===== config.mk =====
export PLATFORM = asap7
export DESIGN_NAME = slurm16_reset_seq_flat
export DESIGN_NICKNAME = d
export VERILOG_FILES = /design/src/rtl/slurm16_reset_seq_if.sv /design/src/rtl/slurm16_reset_seq.sv /design/src/flat_wrapper.sv
export SDC_FILE = /design/constraint.sdc
export NUM_CORES = 1
export LEC_CHECK = 0
export BUFFER_PORTS_ARGS = -buffer_cell BUFx2_ASAP7_75t_R
export CAP_MARGIN = 20
export CORE_MARGIN = 1
export CORE_UTILIZATION = 42
export CORNER = WC
export CTS_BUF_LIST = BUFx16f_ASAP7_75t_R
export DETAILED_ROUTE_END_ITERATION = 6
export PLACE_DENSITY_LB_ADDON = 0.12
export SETUP_SLACK_MARGIN = 40.0
export SYNTH_ARGS = -nofsm -noshare
export SYNTH_HDL_FRONTEND = slang
export SYNTH_SLANG_ARGS = --single-unit

===== constraint.sdc =====
# times in ps, capacitances in fF
create_clock -name clk -period 1070 [get_ports clk]
set_clock_uncertainty 5 [all_clocks]
set_input_delay 0 -clock clk [delete_from_list [all_inputs] [get_ports clk]]
set_output_delay 0 -clock clk [all_outputs]
set_load 2 [all_outputs]

===== src/rtl/slurm16_reset_seq_if.sv =====
// Reset-sequencer control/status bundle: CPU/watchdog requests in, staged resets and status out.
// The master drives requests and the slave (the sequencer) drives resets, ready and cause.
interface slurm16_reset_seq_if #(
    parameter int N_CH = 3
);
    logic            swrst_req;
    logic            wdt_en;
    logic            wdt_kick;
    logic [N_CH-1:0] RSTb_out;
    logic            ready;
    logic [1:0]      cause;

    modport master (
        output swrst_req, wdt_en, wdt_kick,
        input  RSTb_out, ready, cause
    );

    modport slave (
        input  swrst_req, wdt_en, wdt_kick,
        output RSTb_out, ready, cause
    );
endinterface


===== src/rtl/slurm16_reset_seq.sv =====
// SLURM16 reset sequencer: holds all domains, releases channels in order, then supervises
// software reset and watchdog requests, recording the cause of the most recent reset.
module slurm16_reset_seq #(
    parameter int N_CH         = 3,
    parameter int HOLD_CYCLES  = 10000,
    parameter int STAGE_CYCLES = 16,
    parameter int WDT_CYCLES   = 6000000
) (
    input  logic                clk,
    input  logic                rst,
    slurm16_reset_seq_if.slave  bus
);
    localparam int HOLD_W  = $clog2(HOLD_CYCLES) + 1;
    localparam int STAGE_W = $clog2(STAGE_CYCLES) + 1;
    localparam int WDT_W   = $clog2(WDT_CYCLES) + 1;

    localparam logic [1:0] CAUSE_EXT = 2'd0;
    localparam logic [1:0] CAUSE_SW  = 2'd1;
    localparam logic [1:0] CAUSE_WDT = 2'd2;

    typedef enum logic [1:0] {
        ST_HOLD  = 2'd0,
        ST_STAGE = 2'd1,
        ST_RUN   = 2'd2
    } state_e;

    state_e               state_q, state_d;
    logic [HOLD_W-1:0]    hold_q, hold_d;
    logic [STAGE_W-1:0]   stage_q, stage_d;
    logic [WDT_W-1:0]     wdt_q, wdt_d;
    logic [N_CH-1:0]      rstb_q, rstb_d;
    logic                 ready_q, ready_d;
    logic [1:0]           cause_q, cause_d;
    logic                 wdt_timeout;

    // A kick on the would-be timeout cycle suppresses the timeout.
    assign wdt_timeout = (state_q == ST_RUN) && bus.wdt_en && !bus.wdt_kick &&
                         (wdt_q == WDT_W'(WDT_CYCLES - 1));

    always_comb begin
        // NOTE: every variable gets a default before any branch, so no path can infer a latch.
        state_d = state_q;
        hold_d  = hold_q;
        stage_d = stage_q;
        wdt_d   = wdt_q;
        rstb_d  = rstb_q;
        ready_d = ready_q;
        cause_d = cause_q;

        case (state_q)
            ST_HOLD: begin
                if (hold_q == HOLD_W'(HOLD_CYCLES - 1)) begin
                    hold_d  = '0;
                    stage_d = '0;
                    rstb_d  = N_CH'(1);
                    if (&rstb_d) begin
                        state_d = ST_RUN;
                        ready_d = 1'b1;
                    end else begin
                        state_d = ST_STAGE;
                    end
                end else begin
                    hold_d = hold_q + HOLD_W'(1);
                end
            end
            ST_STAGE: begin
                if (stage_q == STAGE_W'(STAGE_CYCLES - 1)) begin
                    stage_d = '0;
                    // Channels release in order, so the reset vector is a thermometer code.
                    rstb_d  = (rstb_q << 1) | N_CH'(1);
                    if (&rstb_d) begin
                        state_d = ST_RUN;
                        ready_d = 1'b1;
                    end
                end else begin
                    stage_d = stage_q + STAGE_W'(1);
                end
            end
            ST_RUN: begin
                if (!bus.wdt_en || bus.wdt_kick) begin
                    wdt_d = '0;
                end else begin
                    wdt_d = wdt_q + WDT_W'(1);
                end
            end
            default: state_d = ST_HOLD;
        endcase

        // Software request outranks the watchdog when both land on the same edge.
        if (bus.swrst_req || wdt_timeout) begin
            cause_d = bus.swrst_req ? CAUSE_SW : CAUSE_WDT;
            state_d = ST_HOLD;
            hold_d  = '0;
            stage_d = '0;
            wdt_d   = '0;
            rstb_d  = '0;
            ready_d = 1'b0;
        end
    end

    always_ff @(posedge clk) begin
        // NOTE: non-blocking assignments keep every register sampling pre-edge values.
        if (rst) begin
            state_q <= ST_HOLD;
            hold_q  <= '0;
            stage_q <= '0;
            wdt_q   <= '0;
            rstb_q  <= '0;
            ready_q <= 1'b0;
            cause_q <= CAUSE_EXT;
        end else begin
            state_q <= state_d;
            hold_q  <= hold_d;
            stage_q <= stage_d;
            wdt_q   <= wdt_d;
            rstb_q  <= rstb_d;
            ready_q <= ready_d;
            cause_q <= cause_d;
        end
    end

    assign bus.RSTb_out = rstb_q;
    assign bus.ready    = ready_q;
    assign bus.cause    = cause_q;
endmodule


===== src/flat_wrapper.sv =====
// flat-port wrapper written by rule: the top's interface ports become plain ports
module slurm16_reset_seq_flat 
#(
    parameter int N_CH         = 3,
    parameter int HOLD_CYCLES  = 10000,
    parameter int STAGE_CYCLES = 16,
    parameter int WDT_CYCLES   = 6000000
)
  (clk, rst, bus_swrst_req, bus_wdt_en, bus_wdt_kick, bus_RSTb_out, bus_ready, bus_cause);
  slurm16_reset_seq_if #(.N_CH(N_CH)) bus_i ();
  input  logic clk;
  input  logic rst;
  input wire logic [$bits(bus_i.swrst_req)-1:0] bus_swrst_req;
  input wire logic [$bits(bus_i.wdt_en)-1:0] bus_wdt_en;
  input wire logic [$bits(bus_i.wdt_kick)-1:0] bus_wdt_kick;
  output wire logic [$bits(bus_i.RSTb_out)-1:0] bus_RSTb_out;
  output wire logic [$bits(bus_i.ready)-1:0] bus_ready;
  output wire logic [$bits(bus_i.cause)-1:0] bus_cause;
  assign bus_i.swrst_req = bus_swrst_req;
  assign bus_i.wdt_en = bus_wdt_en;
  assign bus_i.wdt_kick = bus_wdt_kick;
  assign bus_RSTb_out = bus_i.RSTb_out;
  assign bus_ready = bus_i.ready;
  assign bus_cause = bus_i.cause;
  slurm16_reset_seq #(.N_CH(N_CH), .HOLD_CYCLES(HOLD_CYCLES), .STAGE_CYCLES(STAGE_CYCLES), .WDT_CYCLES(WDT_CYCLES)) u_core (.clk(clk), .rst(rst), .bus(bus_i));
endmodule

# After elaboration in Yosys (flattened, before gate mapping)
# Index checks and enable logic that the tools add are counted.
[word_totals]
ff_bits = 52
input_bits = 5
word_cells = 47
[op_classes]
bitwise = 1
n_eq_ne = 8
add_sub_neg = 3
reduce_logical = 15
mux = 13
[ops]
columns = ["cell", "count"]
rows = [
  ["$add A24 B1 Y24 const B", 1],
  ["$eq A24 B23 Y1 const B", 1],
  ["$mux W24", 1],
  ["$add A15 B1 Y15 const B", 1],
  ["$eq A15 B14 Y1 const B", 1],
  ["$mux W15", 1],
  ["$mux W5", 2],
  ["$pmux W5 S2", 1],
  ["$mux W2", 4],
  ["$reduce_and A4 Y1", 2],
  ["$mux W3", 2],
  ["$ne A2 B1 Y1 const B", 3],
  ["$pmux W2 S3", 1],
  ["$pmux W3 S2", 1],
  ["$add A5 B1 Y5 const B", 1],
  ["$eq A5 B4 Y1 const B", 1],
  ["$reduce_and A2 Y1", 2],
  ["$logic_and A1 B1 Y1", 3],
  ["$reduce_and A3 Y1", 1],
  ["$eq A2 B1 Y1 const B", 1],
  ["$eq A2 B2 Y1 const B", 1],
  ["$logic_not A1 Y1", 2],
  ["$logic_not A2 Y1", 1],
  ["$logic_or A1 B1 Y1", 2],
  ["other kinds (3)", 3],
]

# Depth between registers and ports, before layout
# Gate-level depths: netlist of run 1.
[logic_depth]
ltp_word = 6
depth_mapped = 8
mapped_depth_nobuf = 5

# Worst setup path after synthesis of run 1
# OpenSTA, ideal clock, no wires.
[synth_timing]
kind = "reg2reg"
from = "register u_core.wdt_q[1]"
to = "register u_core.wdt_q[10]"
arrival_ps = 456.8
required_time_ps = 1056.8
path_slack_ps = 600.0
period_less_slack_ps = 470.0
setup_time_ps = 8.2
path_stages_with_launch = 8
path_cell_list = "DFFHQNx1 > OR2x4 > OR5x1 > BUFx6f > OR3x2 > OA211x2 > BUFx12f > AND2x4"
[synth_between]
elab_chain_len = 4
word_cells_on_any_way = 6
classes_between = "add/sub (1); eq/ne (1); mux (1); reduce/logical (3)"
[synth_lines]
columns = ["item", "line_no", "rtl"]
rows = [
  ["start, declared", "slurm16_reset_seq.sv:30", "logic [WDT_W-1:0] wdt_q, wdt_d;"],
  ["start signal, assigned", "slurm16_reset_seq.sv:115", "wdt_q <= wdt_d;"],
  ["branches (longest 4 deep; another with $add A24 B1 Y24)", "n/a", ""],
]
# Several ways; the timed one is not identified.
# A chain may end at the register's enable or synchronous reset.

# Worst setup path after layout of run 1
[layout_timing]
from = "register u_core.state_q[0]"
to = "register u_core.wdt_q[13]"
[layout_between]
elab_chain_len = 6
[layout_lines]
columns = ["item", "line_no", "rtl"]
rows = [
  ["start, declared", "slurm16_reset_seq.sv:27", "state_e state_q, state_d;"],
  ["start signal, assigned", "slurm16_reset_seq.sv:112", "state_q <= state_d;"],
  ["$eq A2 B2 Y1 *", "slurm16_reset_seq.sv:37, slurm16_reset_seq.sv:50", ""],
  ["$logic_and A1 B1 Y1 (3 in a row)", "slurm16_reset_seq.sv:37", "assign wdt_timeout = (state_q == ST_RUN) && bus.wdt_en && !bus.wdt_kick &&"],
  ["$logic_or A1 B1 Y1", "slurm16_reset_seq.sv:90", "if (bus.swrst_req || wdt_timeout) begin"],
  ["$reduce_or A2 Y1 (no line)", "n/a", ""],
]
# Mark *: on every way between the ends. The rest lies on a longest branch, timed or not.

==> results of run 1 <==
-- worst min-delay path: stages --
cell and delay (ps):
BUFx2 25, OA21x2 34, BUFx2 26
-- layout by cell type (no fill, tap or decap), types with 12 or more instances in the layout --
master and count:
AND2x4 15, NOR2x1 12, INVx1 29, NAND2x1 13, XNOR2x2 13, AND3x1 19, BUFx2 13, DFFHQNx1 52
OR4x1 17, AND2x2 12
-- metrics by stage --
| step | std cells | worst slack (ps) | area (sq um) |
|---|---|---|---|
| finish | 366 | 533 | 42.8 |
| detailed placement | 355 | 534 | 40.9 |
| CTS | 366 | 532 | 42.8 |
| floorplan | 289 | 600 | 39.7 |
| global route | 366 | 514 | 42.8 |
| global placement | 355 | 544 | 40.9 |
-- registers in the layout, indices dropped and copies added (netlist names) --
name	flops
u_core.stage_q	5
u_core.wdt_q	24
u_core.state_q	2
u_core.bus.cause	2
u_core.bus.ready	1
u_core.bus.RSTb_out	3
u_core.hold_q	15
-- timing repair --
action                                  in CTS  in global routing
endpoints found under the hold margin        1                  0
hold buffers                                 3                  0
endpoints found under the setup margin       0                  0
-- cells by family after synthesis --
family	Yosys count	synth area share (%)
AOI/OAI and AO/OA	34	9.26
xor gates and xnor gates	24	9.70
buffers and inverters	42	7.13
DFF	52	38.2
and+or+nand+nor	137	35.7
-- routing by layer --
metal  track usage, %  wire (um)  vias to the layer above
M1                  -          -                     1005
M2               15.1        292                     1317
M3               10.2        272                       60
M4               1.68         28                       10
M5               1.34          9                        0
M6                  0          0                        0
M7                  0          0                        -
-- final timing paths --
path                            slack [ps]                   start                endpoint
worst min-delay path                     5           bus_swrst_req     u_core.bus.cause[0]
worst min register to register          93  u_core.bus.RSTb_out[2]  u_core.bus.RSTb_out[2]
worst max-delay path                   533       u_core.state_q[0]        u_core.wdt_q[13]
worst max register to register         533       u_core.state_q[0]        u_core.wdt_q[13]
-- final cells by class --
type / instances / area [sq um]
Multi-Input combinational cell: 195 / 21.7
Clock buffer: 5 / 1.60
Sequential cell: 52 / 15.2
Fill cell: 490 / 48.5
Timing Repair Buffer: 13 / 0.948
Inverter: 28 / 1.24
Clock inverter: 3 / 0.146
Tap cell: 70 / 2.04
-- power groups by stage --
stage | combinational, mW | clock [mW] | sequential [mW]
2_1_floorplan | 0.00238 | 0 | 0.0473
3_3_place_gp | 0.00236 | 0 | 0.0473
3_5_place_dp | 0.00236 | 0 | 0.0473
4_1_cts | 0.00252 | 0.0427 | 0.0461
5_1_grt | 0.00264 | 0.0440 | 0.0460
6_report | 0.00248 | 0.0419 | 0.0461
==> results.md, run 1 <==
- Skew-Pair Late Insertion Delay: 57 ps
- Vias in the first global route: 2236
- Synth top area share: between 30% and 40%
- Synth async-reset ratio: 0%
- Peak supply drop: approximately 0.86 mV
- Delay-heaviest family, CP: simple AND/OR/NAND/NOR gates
- Hpwl dp: approximately 430 um
- CP Data Arrival Time: ~580 ps
- Internal power: between 70 and 80 uW
- Clock power frac: 46.3%
- Most used DFF post-synth: DFFHQNx1
- H-tree depth: 2
- Cell area after synthesis: a little under 40 sq um
- Slowest stage cell, crit path: DFFHQNx1
- Site row count: 35
- Worst path depth: 5
- Pwr dens: between 2000 and 2500 nW/um^2
- Final setup fails: 0
- Unrepaired setup endpoints after global routing: no
- Drt first pass iters: 4
- Hold Path Class: primary input to flop
- Grt total ovfl: 0
- Initial detailed-routing violation count: 44
- Setup crit end kind: flop
- Antenna diodes: 0
- Vias: between 2000 and 2500
- Synthesis-stage register bit count: 52
- Post-layout power: approximately 90 uW
- DRC: 0
- Switching portion of total power: roughly a fifth
- CTS tree: built
- Status: finished clean
- Buf/Inv on CP: 1
- WP data required: 1115 ps
- DR WL/cell: 1.64 um
- Flop pwr share: 50.9%
- Mapped Cells: 289
- Worst path cell trace: INVx2 > OR5x1 > OR3x2 > OA211x2 > AND2x4
- Cts bufs inserted: 5
- Post-CTS setup buffers: 0
- Cells on worst reg2reg path: 5
- Leak Pwr: between 500 and 600 nW
- Synth cell count leaders: DFFHQNx1 (52), INVx1 (27), AND3x1 (19), OR4x1 (17), AND2x4 (15)
- Die Height: approximately 12 um
- Largest net degree at the start of global routing: 24
- Post-Syn Nets: just under 300
- Synth area leader: DFFHQNx1
- Sequential-to-total area share from yosys stat: a little under two fifths
- Die area: 137 sq um
- CTS Sinks: 52
- First-pass GRT wire length: about 1.0 mm
- Vias per cell: 6.54
- Post-synthesis cell type count: 35
- Clock Tree Buf Depth: 2
- Fmax: 1860 MHz
- CP Class: flop to flop
- CTS root buffer: BUFx16f
- Switch Pwr: between 15 and 20 uW
- Max-cap viol count: 0
- Combinational power share: 2.7%
- IO Count: 11
- Setup crit start kind: flop
- Pin slew with the least headroom to its limit: approximately 180 ps
- Placer Congestion: between 0.5 and 0.6
- Final Cycle Share: 50.2%
- Share of layout cells above drive strength 1: roughly a third
- Post_cts resized: 0
- Final Core Density: around 47%
- Worst Path Max Fanout: 23
- Setup TNS: 0 ps
- Core ar.: ~91 sq um
- Ys Warns: 1
- CP peak stage delay: roughly 120 ps
- Final wirelength: 602 um
- Post-route ant nets: 0
- Hold depth: 3
- IO Port Bufs: 10
- Most common cell in the netlist: DFFHQNx1
- GR Util All Layers: just under 6%
- Final critical-path required period: about 540 ps
- Clock-pin slew on the worst setup and hold paths: around 17 ps
- Main area contributors after synthesis: DFFHQNx1 (38%), AND2x4 (5.5%), XNOR2x2 (5.3%)
- WHS: around 4.7 ps
- Synth Area per Inst: about 0.14 sq um
- Die W: around 12 um
- Hold Vio Cnt, Final: 0
- Slew HR: between 40 and 50%
- Area Overhead vs Synth: 7.94%
- Nets: 300
- Starting density of the core: between 40% and 50%
- Max-slew violations: 0
Power figures use the tool's default switching activity.
==> run 2, diff against run 1 <==
==> constraint.sdc (replaced) <==
# times in ps, capacitances in fF
create_clock -name clk -period 460 [get_ports clk]
set_clock_uncertainty 5 [all_clocks]
set_input_delay 0 -clock clk [delete_from_list [all_inputs] [get_ports clk]]
set_output_delay 0 -clock clk [all_outputs]
set_load 2 [all_outputs]
==> results.md, run 2 (same netlist as run 1, synthesis figures left out) <==
- Status: finished clean (unchanged)
- WP data required: 508 ps (was 1115 ps)
- Die Height: 11.7 um (unchanged)
- First-pass GRT wire length: 1.07 mm (was 1.05 mm)
- Cells on worst reg2reg path: 6 (was 5)
- Fmax: 2330 MHz (was 1860 MHz)
- Share of layout cells above drive strength 1: 42.1% (was 34.5%)
- Worst Path Max Fanout: 8 (was 23)
- Worst path cell trace: OR4x1 > OR5x1 > OR3x2 > OA211x2 > BUFx12f > AND2x4 (was INVx2 > OR5x1 > OR3x2 > OA211x2 > AND2x4)
- Peak supply drop: 1.94 mV (was 0.862 mV)
- Internal power: 172 uW (was 72.3 uW)
- Combinational power share: 3.2% (was 2.7%)
- DR WL/cell: 1.59 um (was 1.64 um)
- Leak Pwr: 658 nW (was 584 nW)
- Max-slew violations: 0 (unchanged)
- Max reg flops: 24 (unchanged)
- Die area: 137 sq um (unchanged)
- DRC: 0 (unchanged)
- Core ar.: 91.3 sq um (unchanged)
- Nets: 334 (was 300)
- IO Count: 11 (unchanged)
- Flop pwr share: 48.5% (was 50.9%)
- Placed cells: 381 (was 355)
- Slowest stage cell, crit path: DFFHQNx1 (unchanged)
- Setup crit start kind: flop (unchanged)
- Largest net degree at the start of global routing: 19 (was 24)
- Switching portion of total power: 21.5% (was 19.4%)
- Skew-Pair Late Insertion Delay: 59 ps (was 57 ps)
- Switch Pwr: 47.2 uW (was 17.6 uW)
- Hold EP: u_core.bus.cause[0] (unchanged)
- CP Data Arrival Time: 478 ps (was 582 ps)
- Hold Vio Cnt, Final: 0 (unchanged)
- Hold Crit Start: bus_swrst_req (unchanged)
- Clock power frac: 48.3% (was 46.3%)
- Drt first pass iters: 3 (was 4)
- Starting density of the core: 43.4% (unchanged)
- Grt total ovfl: 0 (unchanged)
- Vias per cell: 6.16 (was 6.54)
- Finished Layout Cells: 400 (was 366)
- Final Core Density: 50.6% (was 46.9%)
- Hpwl dp: 460 um (was 427 um)
- CTS Sinks: 52 (unchanged)
- Final Cycle Share: 93.4% (was 50.2%)
- GR Util All Layers: 5.91% (was 5.79%)
- CP Class: flop to flop (unchanged)
- Vias in the first global route: 2378 (was 2236)
- Final setup fails: 0 (unchanged)
- Max-cap viol count: 0 (unchanged)
- Setup crit end kind: flop (unchanged)
- DP Area: 43.0 sq um (was 40.9 sq um)
- Delay-heaviest family, CP: simple AND/OR/NAND/NOR gates (unchanged)
- Minimum setup slack among reg-to-reg paths: 30 ps (was 533 ps)
- CTS tree: built (unchanged)
- Initial detailed-routing violation count: 47 (was 44)
- Most common cell after layout, fill and taps aside: DFFHQNx1 (unchanged)
- Cts bufs inserted: 5 (unchanged)
- Post-route ant nets: 0 (unchanged)
- Final wirelength: 637 um (was 602 um)
- H-tree depth: 2 (unchanged)
- Hold Path Class: primary input to flop (unchanged)
- Clock Tree Buf Depth: 2 (unchanged)
- Fill cells: 478 (was 490)
- Most frequent cells in the layout: DFFHQNx1 (52), BUFx2 (42), INVx1 (27) (was DFFHQNx1 (52), INVx1 (29), AND3x1 (19))
- M2 Wirelength: 281 um (was 292 um)
- Buf/Inv on CP: 1 (unchanged)
- Placer Congestion: 0.509 (was 0.513)
- Final critical-path required period: 430 ps (was 537 ps)
- Clock-pin slew on the worst setup and hold paths: 18 ps (was 17 ps)
- Unrepaired setup endpoints after global routing: yes (was no)
- Hold depth: 3 (unchanged)
- Die W: 11.7 um (unchanged)
- Final instance area: 46.2 sq um (was 42.8 sq um)
- Vias: 2463 (was 2392)
- Pwr dens: 4750 nW/um^2 (was 2110 nW/um^2)
- Slew HR: 62.4% (was 44.8%)
- Biggest regs: u_core.wdt_q x24, u_core.hold_q x15, u_core.stage_q x5 (unchanged)
- CP peak stage delay: 82 ps (was 123 ps)
- Pin slew with the least headroom to its limit: 120 ps (was 177 ps)
- Detail Route M4 WL: 22 um (was 28 um)
- IO Port Bufs: 10 (unchanged)
- Antenna diodes: 0 (unchanged)
- Worst r2r src: u_core.wdt_q[10] (was u_core.state_q[0])
- CTS root buffer: BUFx16f (unchanged)
- Register with the most flip-flops: u_core.wdt_q (unchanged)
- Worst r2r dst: u_core.wdt_q[18] (was u_core.wdt_q[13])
- M3 wire len: 324 um (was 272 um)
- Site row count: 35 (unchanged)
- Area Overhead vs Synth: 16.4% (was 7.94%)
==> run 2: cell count changes in the layout (fill, tap and decap cells not counted), moves of 2 or more <==
cell    change
INVx5       +2
BUFx6f      +2
INVx1       -2
BUFx2      +29
==> run 2: layer usage <==
metal / GRT usage (%) / share of wire [%] / vias up
M4: 1.59 / 3.5 / 12
M1: - / - / 1075
M5: 1.22 / 1.3 / 0
M7: 0 / 0 / -
M3: 12.6 / 51 / 52
M2: 13.1 / 44 / 1324
M6: 0 / 0 / 0
==> run 2: cell type report <==
class	count	area (sq um)	area share, %
clock buffer	5	1.60	3.47
clock inverter	3	0.525	1.14
inverter	28	1.24	2.68
multi-input combinational	196	21.9	47.4
sequential	52	15.2	32.8
tap	70	2.04	4.42
timing repair buffer	46	3.70	8.02
==> run 2: worst min-delay path: stages <==
cell and delay, ps:
BUFx2 25, OA21x2 35, BUFx2 26
==> run 2: worst max-delay path by stage <==
stage,startpoint,end,slack [ps],cells past startpoint
finish,u_core.wdt_q[10],u_core.wdt_q[18],30,6
global route,u_core.wdt_q[10],u_core.wdt_q[18],19,6
CTS,u_core.wdt_q[0],u_core.wdt_q[17],33,6
detailed placement,u_core.wdt_q[2],u_core.wdt_q[9],21,6
global placement,u_core.state_q[0],u_core.hold_q[14],21,5
floorplan,u_core.hold_q[0],u_core.hold_q[14],-4,6
==> run 2: timing repair <==
| action | 4_1_cts | 5_1_grt |
|---|---|---|
| setup buffers | 5 | 1 |
| resized for setup | 7 | 0 |
| gates cloned | 2 | 0 |
| pin swaps | 10 | 5 |
| hold endpoints to repair | 1 | 0 |
| hold buffers | 3 | 0 |
| setup endpoints to repair | 46 | 36 |
==> run 2: power by group through the flow <==
stage	Combinational, mW	Clock [mW]	Sequential, mW
finish	0.00693	0.106	0.106
global route	0.00734	0.110	0.106
CTS	0.00706	0.107	0.107
detailed placement	0.00572	0	0.110
global placement	0.00571	0	0.110
floorplan	0.00521	0	0.110
==> run 2: per-stage QoR <==
stage / total power, mW / hold slack [ps] / TNS, ps / setup slack [ps]
2_1_floorplan: 0.115 / 6.49 / -27.2 / -3.56
3_3_place_gp: 0.115 / 35.3 / 0 / 20.9
3_5_place_dp: 0.115 / 36.1 / 0 / 20.6
4_1_cts: 0.221 / 3.95 / 0 / 32.9
5_1_grt: 0.224 / 2.78 / 0 / 19.0
6_report: 0.219 / 4.21 / 0 / 30.4
